[src/rtl/wb_pkg.sv]
// Shared write-back types and sizes for the register-file write-back arbiter.
package wb_pkg;

  localparam int REG_W         = 5;
  localparam int DATA_W        = 32;
  localparam int WB_FIFO_DEPTH = 2;
  localparam int WB_STARVE_MAX = 3;

  // One queued write-back: destination register and its data.
  typedef struct packed {
    logic [REG_W-1:0]  rd;
    logic [DATA_W-1:0] data;
  } wb_entry_t;

endpackage

[src/rtl/wb_skid_fifo.sv]
// Two-entry FIFO that holds mul/div results while the ALU owns the write port.
module wb_skid_fifo
  import wb_pkg::*;
(
  input  logic      clk_i,
  input  logic      rst_ni,
  input  logic      push_i,
  input  wb_entry_t push_data_i,
  input  logic      pop_i,
  output logic      full_o,
  output logic      empty_o,
  output wb_entry_t head_o
);

  localparam logic [1:0] CNT_FULL = 2'(WB_FIFO_DEPTH);

  wb_entry_t  mem_q [WB_FIFO_DEPTH];
  logic       wr_ptr_q;
  logic       rd_ptr_q;
  logic [1:0] count_q;
  logic [1:0] count_d;
  logic       do_push_s;
  logic       do_pop_s;

  assign full_o    = (count_q == CNT_FULL);
  assign empty_o   = (count_q == 2'd0);
  assign head_o    = mem_q[rd_ptr_q];
  assign do_push_s = push_i & ~full_o;
  assign do_pop_s  = pop_i & ~empty_o;

  // Occupancy update; a simultaneous push and pop leaves the count unchanged.
  always_comb begin
    count_d = count_q;
    case ({do_push_s, do_pop_s})
      2'b10:   count_d = count_q + 2'd1;
      2'b01:   count_d = count_q - 2'd1;
      default: count_d = count_q;
    endcase
  end

  // Storage and 1-bit wrap-around pointers; reset drops any queued entries.
  always_ff @(posedge clk_i or negedge rst_ni) begin
    if (!rst_ni) begin
      for (int i = 0; i < WB_FIFO_DEPTH; i++) begin
        mem_q[i] <= '0;
      end
      wr_ptr_q <= 1'b0;
      rd_ptr_q <= 1'b0;
      count_q  <= 2'd0;
    end else begin
      if (do_push_s) begin
        mem_q[wr_ptr_q] <= push_data_i;
        wr_ptr_q        <= ~wr_ptr_q;
      end
      if (do_pop_s) begin
        rd_ptr_q <= ~rd_ptr_q;
      end
      count_q <= count_d;
    end
  end

endmodule

[src/rtl/wb_arbiter.sv]
// Register-file write-back arbiter: ALU results take priority, mul/div results
// queue in a 2-entry FIFO, and a starvation counter forces a one-cycle ALU stall.
// Optional macro WB_ARBITER_FWD_EN adds operand forwarding compare outputs.
module wb_arbiter
  import wb_pkg::*;
(
  input  logic              clk,
  input  logic              rst_n,
  input  logic              alu_valid,
  input  logic [REG_W-1:0]  alu_rd,
  input  logic [DATA_W-1:0] alu_data,
  input  logic              md_valid,
  input  logic [REG_W-1:0]  md_rd,
  input  logic [DATA_W-1:0] md_data,
  output logic              md_ready,
  output logic              alu_stall,
  output logic              wr_en,
  output logic [REG_W-1:0]  wr_rd,
  output logic [DATA_W-1:0] wr_data,
  output logic              err_alu_ovr
`ifdef WB_ARBITER_FWD_EN
  ,
  input  logic [REG_W-1:0]  rs,
  input  logic [REG_W-1:0]  rt,
  output logic              fwd_a_hit,
  output logic              fwd_b_hit,
  output logic [DATA_W-1:0] fwd_a_data,
  output logic [DATA_W-1:0] fwd_b_data
`endif
);

  localparam logic [1:0] STARVE_MAX = 2'(WB_STARVE_MAX);

  logic              wr_en_q,     wr_en_d;
  logic [REG_W-1:0]  wr_rd_q,     wr_rd_d;
  logic [DATA_W-1:0] wr_data_q,   wr_data_d;
  logic              alu_stall_q, alu_stall_d;
  logic              err_q,       err_d;
  logic [1:0]        starve_q,    starve_d;

  logic      alu_win_s;
  logic      pop_s;
  logic      push_s;
  logic      fifo_full_s;
  logic      fifo_empty_s;
  wb_entry_t fifo_head_s;
  wb_entry_t push_entry_s;

  // Acceptance depends only on occupancy, never on a same-cycle pop.
  assign md_ready     = rst_n & ~fifo_full_s;
  assign alu_win_s    = alu_valid & (alu_rd != 5'd0);
  assign pop_s        = ~alu_win_s & ~fifo_empty_s;
  assign push_s       = md_valid & md_ready & (md_rd != 5'd0);
  assign push_entry_s = '{rd: md_rd, data: md_data};

  wb_skid_fifo u_fifo (
    .clk_i       (clk),
    .rst_ni      (rst_n),
    .push_i      (push_s),
    .push_data_i (push_entry_s),
    .pop_i       (pop_s),
    .full_o      (fifo_full_s),
    .empty_o     (fifo_empty_s),
    .head_o      (fifo_head_s)
  );

  // Winner selection, starvation tracking and sticky overrun flag.
  always_comb begin
    wr_en_d   = alu_win_s | pop_s;
    wr_rd_d   = wr_rd_q;
    wr_data_d = wr_data_q;
    if (alu_win_s) begin
      wr_rd_d   = alu_rd;
      wr_data_d = alu_data;
    end else if (pop_s) begin
      wr_rd_d   = fifo_head_s.rd;
      wr_data_d = fifo_head_s.data;
    end else begin
      wr_rd_d   = wr_rd_q;
      wr_data_d = wr_data_q;
    end

    starve_d = starve_q;
    if (alu_stall_q || fifo_empty_s || pop_s) begin
      starve_d = 2'd0;
    end else if (alu_win_s && (starve_q != STARVE_MAX)) begin
      starve_d = starve_q + 2'd1;
    end else begin
      starve_d = starve_q;
    end

    alu_stall_d = (starve_d == STARVE_MAX);
    err_d       = err_q | (alu_valid & alu_stall_q);
  end

  // All arbiter state and registered outputs.
  always_ff @(posedge clk or negedge rst_n) begin
    if (!rst_n) begin
      wr_en_q     <= 1'b0;
      wr_rd_q     <= 5'd0;
      wr_data_q   <= 32'd0;
      alu_stall_q <= 1'b0;
      err_q       <= 1'b0;
      starve_q    <= 2'd0;
    end else begin
      wr_en_q     <= wr_en_d;
      wr_rd_q     <= wr_rd_d;
      wr_data_q   <= wr_data_d;
      alu_stall_q <= alu_stall_d;
      err_q       <= err_d;
      starve_q    <= starve_d;
    end
  end

  assign wr_en       = wr_en_q;
  assign wr_rd       = wr_rd_q;
  assign wr_data     = wr_data_q;
  assign alu_stall   = alu_stall_q;
  assign err_alu_ovr = err_q;

`ifdef WB_ARBITER_FWD_EN
  assign fwd_a_hit  = wr_en_q & (wr_rd_q == rs);
  assign fwd_b_hit  = wr_en_q & (wr_rd_q == rt);
  assign fwd_a_data = wr_data_q;
  assign fwd_b_data = wr_data_q;
`endif

endmodule

[config.mk]
export PLATFORM = asap7
export DESIGN_NAME = wb_arbiter
export DESIGN_NICKNAME = d
export VERILOG_FILES = /design/src/rtl/wb_pkg.sv /design/src/rtl/wb_skid_fifo.sv /design/src/rtl/wb_arbiter.sv
export SDC_FILE = /design/constraint.sdc
export NUM_CORES = 1
export LEC_CHECK = 0
export BUFFER_PORTS_ARGS = -buffer_cell BUFx2_ASAP7_75t_R
export CORE_ASPECT_RATIO = 0.5
export CORE_MARGIN = 1.5
export CORE_UTILIZATION = 57
export CORNER = WC
export DETAILED_ROUTE_END_ITERATION = 10
export GPL_TIMING_DRIVEN = 1
export PLACE_DENSITY = 0.85
export SYNTH_ARGS = -nofsm -noshare
export SYNTH_HDL_FRONTEND = slang
export SYNTH_SLANG_ARGS = --single-unit
[constraint.sdc]
# times in ps, capacitances in fF
create_clock -name clk -period 460 [get_ports clk]
set_input_delay 69 -clock clk [delete_from_list [all_inputs] [get_ports clk]]
set_output_delay 69 -clock clk [all_outputs]
set_load 0.5 [all_outputs]
==> summary.txt, run 1 <==
STA
  • Period Utilization, post-route: 93.9%
  • Measured slew at the worst slew-check pin: 240 ps
  • RSZ-0062 raised after global routing: no
  • Final setup viols: 0
  • Final Max Tran Viols: 0
  • Sum Neg Setup Slack: 0 ps
  • Final min period: 432 ps
  • Worst-case clock skew: 7.61 ps
  • Rel. slew slack: 24.9%
  • Hold Fails Final Rpt: 0
  • Fmax: 2320 MHz
  • Final worst slack: 28.2 ps

Floorplanning
  • Total die area: 249 um^2
  • Die height: 11.9 um
  • I/O pin cnt: 119
  • Die width: 20.9 um
  • Cell Rows: 32
  • Initial Utilization: 59.1%
  • Placeable Area: 154 um^2

Finish
  • Multi-input logic area: 34.5 um^2
  • Area Overhead vs Synth: 25.3%
  • Post-layout nets: 1000
  • Fraction of layout cells with a size suffix above 1: 41.8%
  • ANT cells: 0
  • Fill count: 796
  • Sequential cell area: 45.5 um^2

Yosys
  • Sequential share of the synthesized area: 50.0%
  • Largest area contributor in the netlist: DFFASRHQNx1
  • Yosys Warn Count: 1
  • Synth top area share: 50.0%
  • Yosys reg bits: 120
  • Syn Std Cell Area: 91.1 um^2
  • Mapped Cells: 628
  • Top cells by area, synth: DFFASRHQNx1 (50%), AND4x1 (7.4%), AO21x2 (6.4%)
  • Yosys cell types: 26
  • Mapped Avg Cell Area: 0.145 um^2

Critical path
  • Crit. End Element: output port
  • CP Launch Type: flop
  • CP Cell Sequence: INVx1 > AND2x2 > NOR2x1 > BUFx2
  • Critical Path Max Stage Delay: 113 ps
  • CP top delay family: flip-flops
  • CP required: 391 ps
  • CP arrival: 363 ps
  • Worst path bufs/invs: 2
  • Crit Path Max Fanout: 5
  • Slowest-stage cell, CP: DFFASRHQNx1
  • Worst Setup Path Type: flop to output port

Global routing
  • Largest net degree at the start of global routing: 96
  • First-pass GRT wire length: 3.26 mm
  • All-Layer GR Usage: 10.2%
  • Vias in the first global route: 6702
  • GRT overflow: 0

Clocking
  • Worst-path clk slew: 24 ps
  • CTS sink cnt: 120
  • Total CTS buffers: 17
  • Largest buffer count on any clock path: 2
  • H-Tree Depth: 4
  • CTS root buffer: BUFx4
  • Post-CTS setup buffers: 0
  • CTS tree: done
  • Clock Latency Late Sink: 122 ps

Place
  • Setup WS pre-CTS: 59.2 ps
  • Gpl congestion: 0.550
  • Port bufs: 118
  • Dpl hpwl: 1.35 mm

Status
  • Status: finished, final reports clean

Routing
  • Number of remaining DRC errors: 0
  • Routed WL: 2.06 mm
  • Via density: 7.22
  • 1st-pass router iterations: 5
  • Drt wl/cell: 2.06 um
  • Post-DRT Antenna Nets: 0
  • Initial drt markers: 259
  • Vias: 7211

Power and ir drop
  • Tot Pwr: 1170 uW
  • PwrDens: 10300 nW/um^2
  • Max IR drop VDD: 0.00477 V
  • LEAKAGE: 1.05 uW

Hold path
  • Hold Path Class: input port to flop

Run
  • Max Cap Viol: 0
==> cell families (layout without fill, tap and decap cells) <==
group	after synthesis	in the layout	synth area share [%]
AOI/OAI and AO/OA	195	195	24.1
buffers and inverters	182	370	12.1
and+or+nand+nor	127	127	13.3
DFF	120	120	50.0
xor gates and xnor gates	3	3	0.528
other	1	120	0.0480
==> placed cells by master, fill, tap and decap left out, types with 21 or more instances in the layout <==
cell         count
OA211x2         38
AO221x1         35
AND4x1          66
AO21x1          21
NAND2x1         39
OA21x2          37
INVx1          120
TIEHIx1        120
BUFx2          205
DFFASRHQNx1    120
AO21x2          57
==> flip-flops by register name, indices dropped and copies added, names as in the netlist <==
signal           count
starve_q             2
err_alu_ovr          1
wr_en                1
u_fifo.wr_ptr_q      1
wr_rd                5
u_fifo.count_q       2
u_fifo.mem_q        74
u_fifo.rd_ptr_q      1
alu_stall            1
wr_data             32
==> what timing repair did <==
action / 4_1_cts / 5_1_grt
gates resized for setup: 0 / 0
hold buffers: 66 / 8
hold endpoints to repair: 82 / 12
==> power by group <==
part / switching [uW] / total [uW] / internal [uW] / leakage, uW
Combinational: 224 / 471 / 246 / 0.665
Sequential: 50.5 / 443 / 392 / 0.285
Clock: 110 / 259 / 149 / 0.0980
Total: 385 / 1170 / 787 / 1.05
==> cell usage after synthesis, drive strengths merged <==
cell         n
AO211        1
AO21        78
AO22         2
AND2         5
XOR2         2
XNOR2        1
NOR2         1
AND3        11
OR3          3
BUF         60
AOI21        3
NAND2       39
DFFASRHQN  120
OA21        37
OR5          2
AO32         1
INV        122
OA211       38
AND4        66
AO221       35
TIEHI        1
==> metal layers <==
metal  wire length [um]  global-route usage, %  vias to the layer above
M5                  106                   3.72                        0
M1                    -                      -                     2640
M4                  280                   2.88                       99
M2                  695                   22.7                     3830
M7                    0                      0                        -
M6                    0                      0                        0
M3                  979                   20.5                      642
==> final cells by class <==
class / count / area share [%]
inverter: 122 / 4.70
clock inverter: 12 / 1.32
timing repair buffer: 216 / 14.1
clock buffer: 20 / 3.44
sequential: 120 / 39.9
tap: 64 / 1.64
multi-input combinational: 325 / 30.3
tie: 120 / 4.60
==> path summary, 6_finish.rpt <==
kind                                                from                      endpoint  slack (ps)  depth (start not counted)
max in group asynchronous                          rst_n  u_fifo.mem_q[63]$_DFFE_PN0P_         370                          2
max reg2reg                u_fifo.count_q[0]$_DFFE_PN0P_   u_fifo.mem_q[7]$_DFFE_PN0P_          56                          5
min                                         alu_data[25]       wr_data[25]$_DFFE_PN0P_           5                          3
min reg2reg                 u_fifo.mem_q[17]$_DFFE_PN0P_  u_fifo.mem_q[17]$_DFFE_PN0P_          85                          1
min in group asynchronous                          rst_n   u_fifo.wr_ptr_q$_DFFE_PN0P_          11                          2
max                        u_fifo.count_q[1]$_DFFE_PN0P_                      md_ready          28                          4
==> tightest hold or removal path, delay by kind of cell <==
kind | cells | cell delay (ps)
AO/OA/AOI/OAI | 1 | 35
buffers and inverters | 2 | 49
==> through the flow <==
step	utilization [%]	hold slack [ps]	instance area [um^2]	cells
after detailed placement	67.1	85.9	103	893
after global routing	74.1	0.0270	114	999
after CTS	73.7	0.117	113	991
after floorplan	-	40.8	96.3	747
final	74.1	5.48	114	999
after global placement	67.1	83.4	103	893
No activity file was read; power rests on OpenSTA's default activity.
==> run 2: changes to the inputs <==
CELL_PAD_IN_SITES_DETAIL_PLACEMENT = 1   (was not set)
CELL_PAD_IN_SITES_GLOBAL_PLACEMENT = 2   (was not set)
CORE_UTILIZATION = 38   (was 57)
PLACE_DENSITY = 0.84   (was 0.85)
==> run 2 against run 1 <==
Effect of this change: via count decreased by 2.8%; clock power up 41%; critical path depth unchanged; register-to-register slack worse by 8 ps; global-route usage down 2.0 points; clock skew up 0.64 ps; core utilization is 26 points lower; critical endpoint unchanged; highest routed layer unchanged.
==> summary.txt, run 2 (same netlist as run 1, synthesis figures left out) <==
Status
  • Status: finished, final reports clean

Finish
  • Area Overhead vs Synth: 25.4%
  • Post-layout nets: 967 (-3.3%)
  • Final Instance Area: 114 um^2 (+0.11%)
  • Most common cell after layout, fill and taps aside: BUFx2
  • Largest register FFs: 74 (unchanged)
  • Fraction of layout cells with a size suffix above 1: 39.7% (-2.1 points)
  • Commonest non-fill, non-tap cells in the layout: BUFx2 (173), INVx1 (120), DFFASRHQNx1 (120), TIEHIx1 (120), AND4x1 (66)
  • ANT cells: 0 (unchanged)
  • Top reg by flops: u_fifo.mem_q
  • Fill count: 1571 (+97%)

Floorplanning
  • Die width: 24.9 um (+19%)
  • Placeable Area: 236 um^2 (+53%)
  • Initial Utilization: 38.5% (-21 points)
  • Total die area: 347 um^2 (+39%)
  • Die height: 13.9 um (+17%)
  • Cell Rows: 40 (+25%)
  • I/O pin cnt: 119 (unchanged)

Clocking
  • Post-CTS setup buffers: 0 (unchanged)
  • CTS root buffer: BUFx8
  • Total CTS buffers: 17 (unchanged)
  • Largest buffer count on any clock path: 2 (unchanged)
  • Worst-path clk slew: 18 ps (-6 ps)
  • H-Tree Depth: 4 (unchanged)
  • # resized after CTS: 0 (unchanged)
  • Clock Latency Late Sink: 111 ps (-11 ps)
  • CTS tree: done
  • CTS sink cnt: 120 (unchanged)

Routing
  • Post-DRT Antenna Nets: 0 (unchanged)
  • Vias: 7011 (-2.8%)
  • Wire length on M3: 1.09 mm (+11%)
  • Via density: 7.14 (-1.1%)
  • M2 Wirelength: 909 um (+31%)
  • M4 wire length: 177 um (-37%)
  • Routed WL: 2.30 mm (+12%)
  • Drt wl/cell: 2.34 um (+14%)
  • Initial drt markers: 214 (-17%)
  • Number of remaining DRC errors: 0 (unchanged)
  • 1st-pass router iterations: 4 (-1)

Critical path
  • Critical Path Max Stage Delay: 112 ps (-2 ps)
  • Worst path bufs/invs: 2 (unchanged)
  • CP Cell Sequence: INVx1 > AND2x2 > NOR2x1 > BUFx2
  • Slowest-stage cell, CP: DFFASRHQNx1
  • CP top delay family: flip-flops
  • Worst Setup Path Type: flop to output port
  • CP arrival: 354 ps (-9 ps)
  • CP required: 391 ps (about the same)
  • Crit Path Max Fanout: 5 (unchanged)
  • CP Launch Point: u_fifo.count_q[1]$_DFFE_PN0P_
  • Reg2Reg Launch Point: u_fifo.count_q[0]$_DFFE_PN0P_
  • Crit. End Element: output port
  • CP Launch Type: flop

Run
  • Max Cap Viol: 0 (unchanged)

Power and ir drop
  • PwrDens: 11200 nW/um^2 (+9.1%)
  • Tot Pwr: 1280 uW (+9.3%)
  • LEAKAGE: 1.08 uW (+2.8%)
  • Max IR drop VDD: 0.00391 V (-18%)

Global routing
  • GRT overflow: 0 (unchanged)
  • First-pass GRT wire length: 3.59 mm (+10%)
  • Largest net degree at the start of global routing: 69 (-28%)
  • Vias in the first global route: 6930 (+3.4%)
  • All-Layer GR Usage: 8.14% (-2.0 points)

STA
  • Period Utilization, post-route: 91.9% (-2.0 points)
  • Worst-case clock skew: 8.24 ps (+0.635 ps)
  • Sum Neg Setup Slack: 0 ps (unchanged)
  • Final setup viols: 0 (unchanged)
  • Fmax: 2370 MHz (+2.2%)
  • Final min period: 423 ps (-9.20 ps)
  • Measured slew at the worst slew-check pin: 233 ps (-7.78 ps)
  • Hold Fails Final Rpt: 0 (unchanged)
  • Rel. slew slack: 27.3% (+2.4 points)
  • Final Max Tran Viols: 0 (unchanged)
  • RSZ-0062 raised after global routing: no

Place
  • Placed Area: 104 um^2 (+0.73%)
  • Dpl hpwl: 1.54 mm (+14%)
  • Gpl congestion: 0.550 (unchanged)
  • Port bufs: 118 (unchanged)

Hold path
  • Hold Path Class: input port to flop
  • Worst hold path startpoint: md_data[21]
==> run 2: report_power, final <==
group | total (uW) | switching [uW] | internal [uW]
Sequential | 443 | 49.5 | 393
Combinational | 473 | 227 | 245
Clock | 366 | 113 | 252
==> run 2: metrics by stage <==
step | util (%) | setup WS, ps | std cells | hold WS, ps
floorplan | - | 76.4 | 747 | 40.8
global placement | 44.0 | 57.8 | 911 | 74.8
detailed placement | 44.0 | 53.9 | 911 | 75.2
CTS | 48.4 | 34.7 | 982 | 6.82
global route | 48.4 | 21.7 | 982 | 7.58
finish | 48.4 | 37.4 | 982 | 11.2
==> run 2: layout make-up <==
type / count / area, um^2 / area share (%)
Sequential cell: 120 / 45.5 / 39.8
Multi-Input combinational cell: 325 / 34.5 / 30.2
Timing Repair Buffer: 183 / 13.9 / 12.2
Clock buffer: 28 / 7.04 / 6.17
Inverter: 122 / 5.37 / 4.70
Tie cell: 120 / 5.25 / 4.60
Tap cell: 80 / 2.33 / 2.04
Clock inverter: 4 / 0.306 / 0.268
==> run 2: tightest hold or removal path, cell delays in order <==
cell and delay (ps):
BUFx2 25, AND4x1 23, AO21x1 26
==> run 2: metal layers <==
metal  part of all wire (%)  up-vias  global-route usage [%]
M5                      5.3        0                    3.22
M4                      7.7      109                    2.04
M7                        0        -                       0
M2                       40     3936                    18.5
M3                       47      392                    16.2
M1                        -     2574                       -
M6                        0        0                       0
==> run 2: final timing paths <==
check	end	slack (ps)	cells after the start
max	md_ready	37	4
max reg2reg	u_fifo.mem_q[41]$_DFFE_PN0P_	48	5
max in group asynchronous	wr_data[26]$_DFFE_PN0P_	213	4
min	u_fifo.mem_q[21]$_DFFE_PN0P_	11	3
min reg2reg	u_fifo.mem_q[69]$_DFFE_PN0P_	86	1
min in group asynchronous	u_fifo.count_q[1]$_DFFE_PN0P_	22	3
==> run 2: what timing repair did <==
action / in CTS / in global routing
hold endpoints to repair: 45 / 0
hold buffers: 39 / 0
endpoints found under the setup margin: 0 / 0
==> run 3: changes to the inputs <==
CAP_MARGIN = 20   (was not set)
GPL_TIMING_DRIVEN = 0   (was 1)
MAX_ROUTING_LAYER = M5   (was not set)
==> run 3 against run 2 <==
Effect of this change: die area unchanged; via count is 5.5% higher; clock power down 5%; worst hold slack worse by 8.9 ps; routed wire length increased by 10%; critical endpoint is now u_fifo.mem_q[5]$_DFFE_PN0P_; maximum frequency decreased by 4.0%; critical path depth rose by 2; design area grew 3.2%.
==> summary.txt, run 3 (same netlist as run 1, synthesis figures left out) <==
Clocking
  • H-Tree Depth: 4 (unchanged)
  • Largest buffer count on any clock path: 2 (unchanged)
  • Total CTS buffers: 17 (unchanged)
  • Worst-path clk slew: 18 ps (about the same)
  • Clock Latency Late Sink: 113 ps (+2 ps)
  • CTS root buffer: BUFx8
  • CTS tree: done
  • CTS sink cnt: 120 (unchanged)
  • Post-CTS setup buffers: 0 (unchanged)

Routing
  • Drt wl/cell: 2.49 um (+6.4%)
  • M2 Wirelength: 1.03 mm (+13%)
  • Number of remaining DRC errors: 0 (unchanged)
  • 1st-pass router iterations: 4 (unchanged)
  • Post-DRT Antenna Nets: 0 (unchanged)
  • Vias: 7399 (+5.5%)
  • Wire length on M3: 1.15 mm (+5.8%)
  • Initial drt markers: 188 (-12%)
  • Via density: 7.28 (+2.0%)
  • Routed WL: 2.53 mm (+10%)
  • M4 wire length: 208 um (+18%)

Critical path
  • Reg2Reg Launch Point: u_fifo.count_q[0]$_DFFE_PN0P_
  • Reg2reg setup slack: 20 ps (-28 ps)
  • CP Launch Point: u_fifo.count_q[0]$_DFFE_PN0P_
  • Cell depth of the worst flop-to-flop path: 6 (+1)
  • Worst Setup Path Type: flop to flop
  • Slowest-stage cell, CP: DFFASRHQNx1
  • Critical path depth: 6 (+2)
  • CP Cell Sequence: INVx1 > OA211x2 > BUFx3 > BUFx2 > AND4x1 > AO21x2
  • CP required: 537 ps (+146 ps)
  • Critical Path Max Stage Delay: 118 ps (+6 ps)
  • Crit. End Element: flop
  • Crit path to: u_fifo.mem_q[5]$_DFFE_PN0P_
  • CP Launch Type: flop
  • Reg2reg end: u_fifo.mem_q[5]$_DFFE_PN0P_
  • CP top delay family: buffers and inverters
  • Crit Path Max Fanout: 10 (+5)
  • Worst path bufs/invs: 3 (+1)
  • CP arrival: 517 ps (+163 ps)

Floorplanning
  • I/O pin cnt: 119 (unchanged)
  • Cell Rows: 40 (unchanged)
  • Placeable Area: 236 um^2 (unchanged)
  • Total die area: 347 um^2 (unchanged)
  • Die height: 13.9 um (unchanged)
  • Die width: 24.9 um (unchanged)
  • Initial Utilization: 38.5% (unchanged)

Finish
  • ANT cells: 0 (unchanged)
  • Fill count: 1613 (+2.7%)
  • Largest register FFs: 74 (unchanged)
  • Commonest non-fill, non-tap cells in the layout: BUFx2 (197), INVx1 (121), DFFASRHQNx1 (120), TIEHIx1 (120), AND4x1 (66)
  • Post-layout util: 49.9% (+1.5 points)
  • Post-layout nets: 1003 (+3.7%)
  • Most common cell after layout, fill and taps aside: BUFx2
  • Area Overhead vs Synth: 29.4%
  • Top reg by flops: u_fifo.mem_q
  • Fin cells: 1016 (+3.5%)
  • Fraction of layout cells with a size suffix above 1: 41.8% (+2.1 points)

STA
  • Period Utilization, post-route: 95.7% (+3.8 points)
  • Fmax: 2270 MHz (-4.0%)
  • Final setup viols: 0 (unchanged)
  • Final worst slack: 19.8 ps (-17.6 ps)
  • Worst-case clock skew: 8.30 ps (+0.0612 ps)
  • Hold_ws: 2.24 ps (-8.94 ps)
  • Hold Fails Final Rpt: 0 (unchanged)
  • RSZ-0062 raised after global routing: no
  • Rel. slew slack: 34.7% (+7.4 points)
  • Final Max Tran Viols: 0 (unchanged)
  • Measured slew at the worst slew-check pin: 209 ps (-23.7 ps)
  • Final min period: 440 ps (+17.6 ps)

Place
  • Dpl hpwl: 1.81 mm (+17%)
  • Setup WS pre-CTS: -8.67 ps (-62.6 ps)
  • Port bufs: 118 (unchanged)
  • Cell total after placement: 947 (+4.0%)
  • Gpl congestion: 0.602 (+9.5%)

Global routing
  • M2 usage: 20.8% (+2.3 points)
  • All-Layer GR Usage: 11.5% (+3.4 points)
  • First-pass GRT wire length: 3.84 mm (+6.7%)
  • GRT overflow: 0 (unchanged)
  • Most used routing layer in global routing: M2
  • GR M3 Demand/Resource: 16.7% (+0.59 points)
  • Grt M4 use: 2.75% (+0.71 points)
  • Largest net degree at the start of global routing: 53 (-23%)
  • Vias in the first global route: 7061 (+1.9%)

Hold path
  • Hold Path Class: input port to asynchronous set/reset pin

Power and ir drop
  • Max IR drop VDD: 0.00490 V (+26%)
  • LEAKAGE: 1.16 uW (+7.2%)
  • PwrDens: 11000 nW/um^2 (-2.0%)

Status
  • Status: finished, final reports clean

Run
  • Max Cap Viol: 0 (unchanged)
[run 3: how the worst min path moves through the flow]
stage | from | end | cells after the start | slack, ps
2_1_floorplan | rst_n | alu_stall$_DFF_PN0_ | 0 | 41
3_3_place_gp | u_fifo.mem_q[17]$_DFFE_PN0P_ | u_fifo.mem_q[17]$_DFFE_PN0P_ | 1 | 85
3_5_place_dp | rst_n | wr_data[14]$_DFFE_PN0P_ | 1 | 77
4_1_cts | rst_n | u_fifo.mem_q[51]$_DFFE_PN0P_ | 3 | 3
5_1_grt | rst_n | u_fifo.mem_q[49]$_DFFE_PN0P_ | 3 | 3
6_report | rst_n | u_fifo.mem_q[49]$_DFFE_PN0P_ | 3 | 2
[run 3: power breakdown]
part           total [uW]  switching, uW  internal [uW]
clock                 348            109            239
combinational         505            241            263
sequential            443           49.9            393
[run 3: area by class of cell]
cell class	instances	area, um^2	share of cell area, %
sequential	120	45.5	38.6
multi-input combinational	325	34.5	29.3
timing repair buffer	159	12.4	10.5
clock buffer	29	6.78	5.75
buffer	60	5.63	4.78
inverter	122	5.35	4.54
tie	120	5.25	4.45
tap	80	2.33	1.98
clock inverter	1	0.0729	0.0619
[run 3: routing by layer]
layer	part of all wire [%]	vias up
M2	41	4210
M3	46	433
M7	0	-
M5	5.6	0
M4	8.2	112
M1	-	2644
M6	0	0
[run 3: what timing repair did]
action | in CTS | in global routing
endpoints found under the hold margin | 67 | 0
gates resized for setup | 0 | 0
hold buffers | 39 | 0
[run 3: through the flow]
step	cell area [um^2]	power, uW	setup TNS (ps)
global route	118	1340	0
global placement	107	938	-27559
CTS	118	1300	0
finish	118	1300	0
floorplan	96.3	830	0
detailed placement	108	946	-78.3
[run 3: worst register-to-register path, delay by kind of cell, from the launching register on]
| kind | cells | stage delay [ps] |
|---|---|---|
| buffers and inverters | 3 | 150 |
| DFF | 1 | 118 |
| and+or+nand+nor | 1 | 57 |
| AOI/OAI and AO/OA | 2 | 80 |
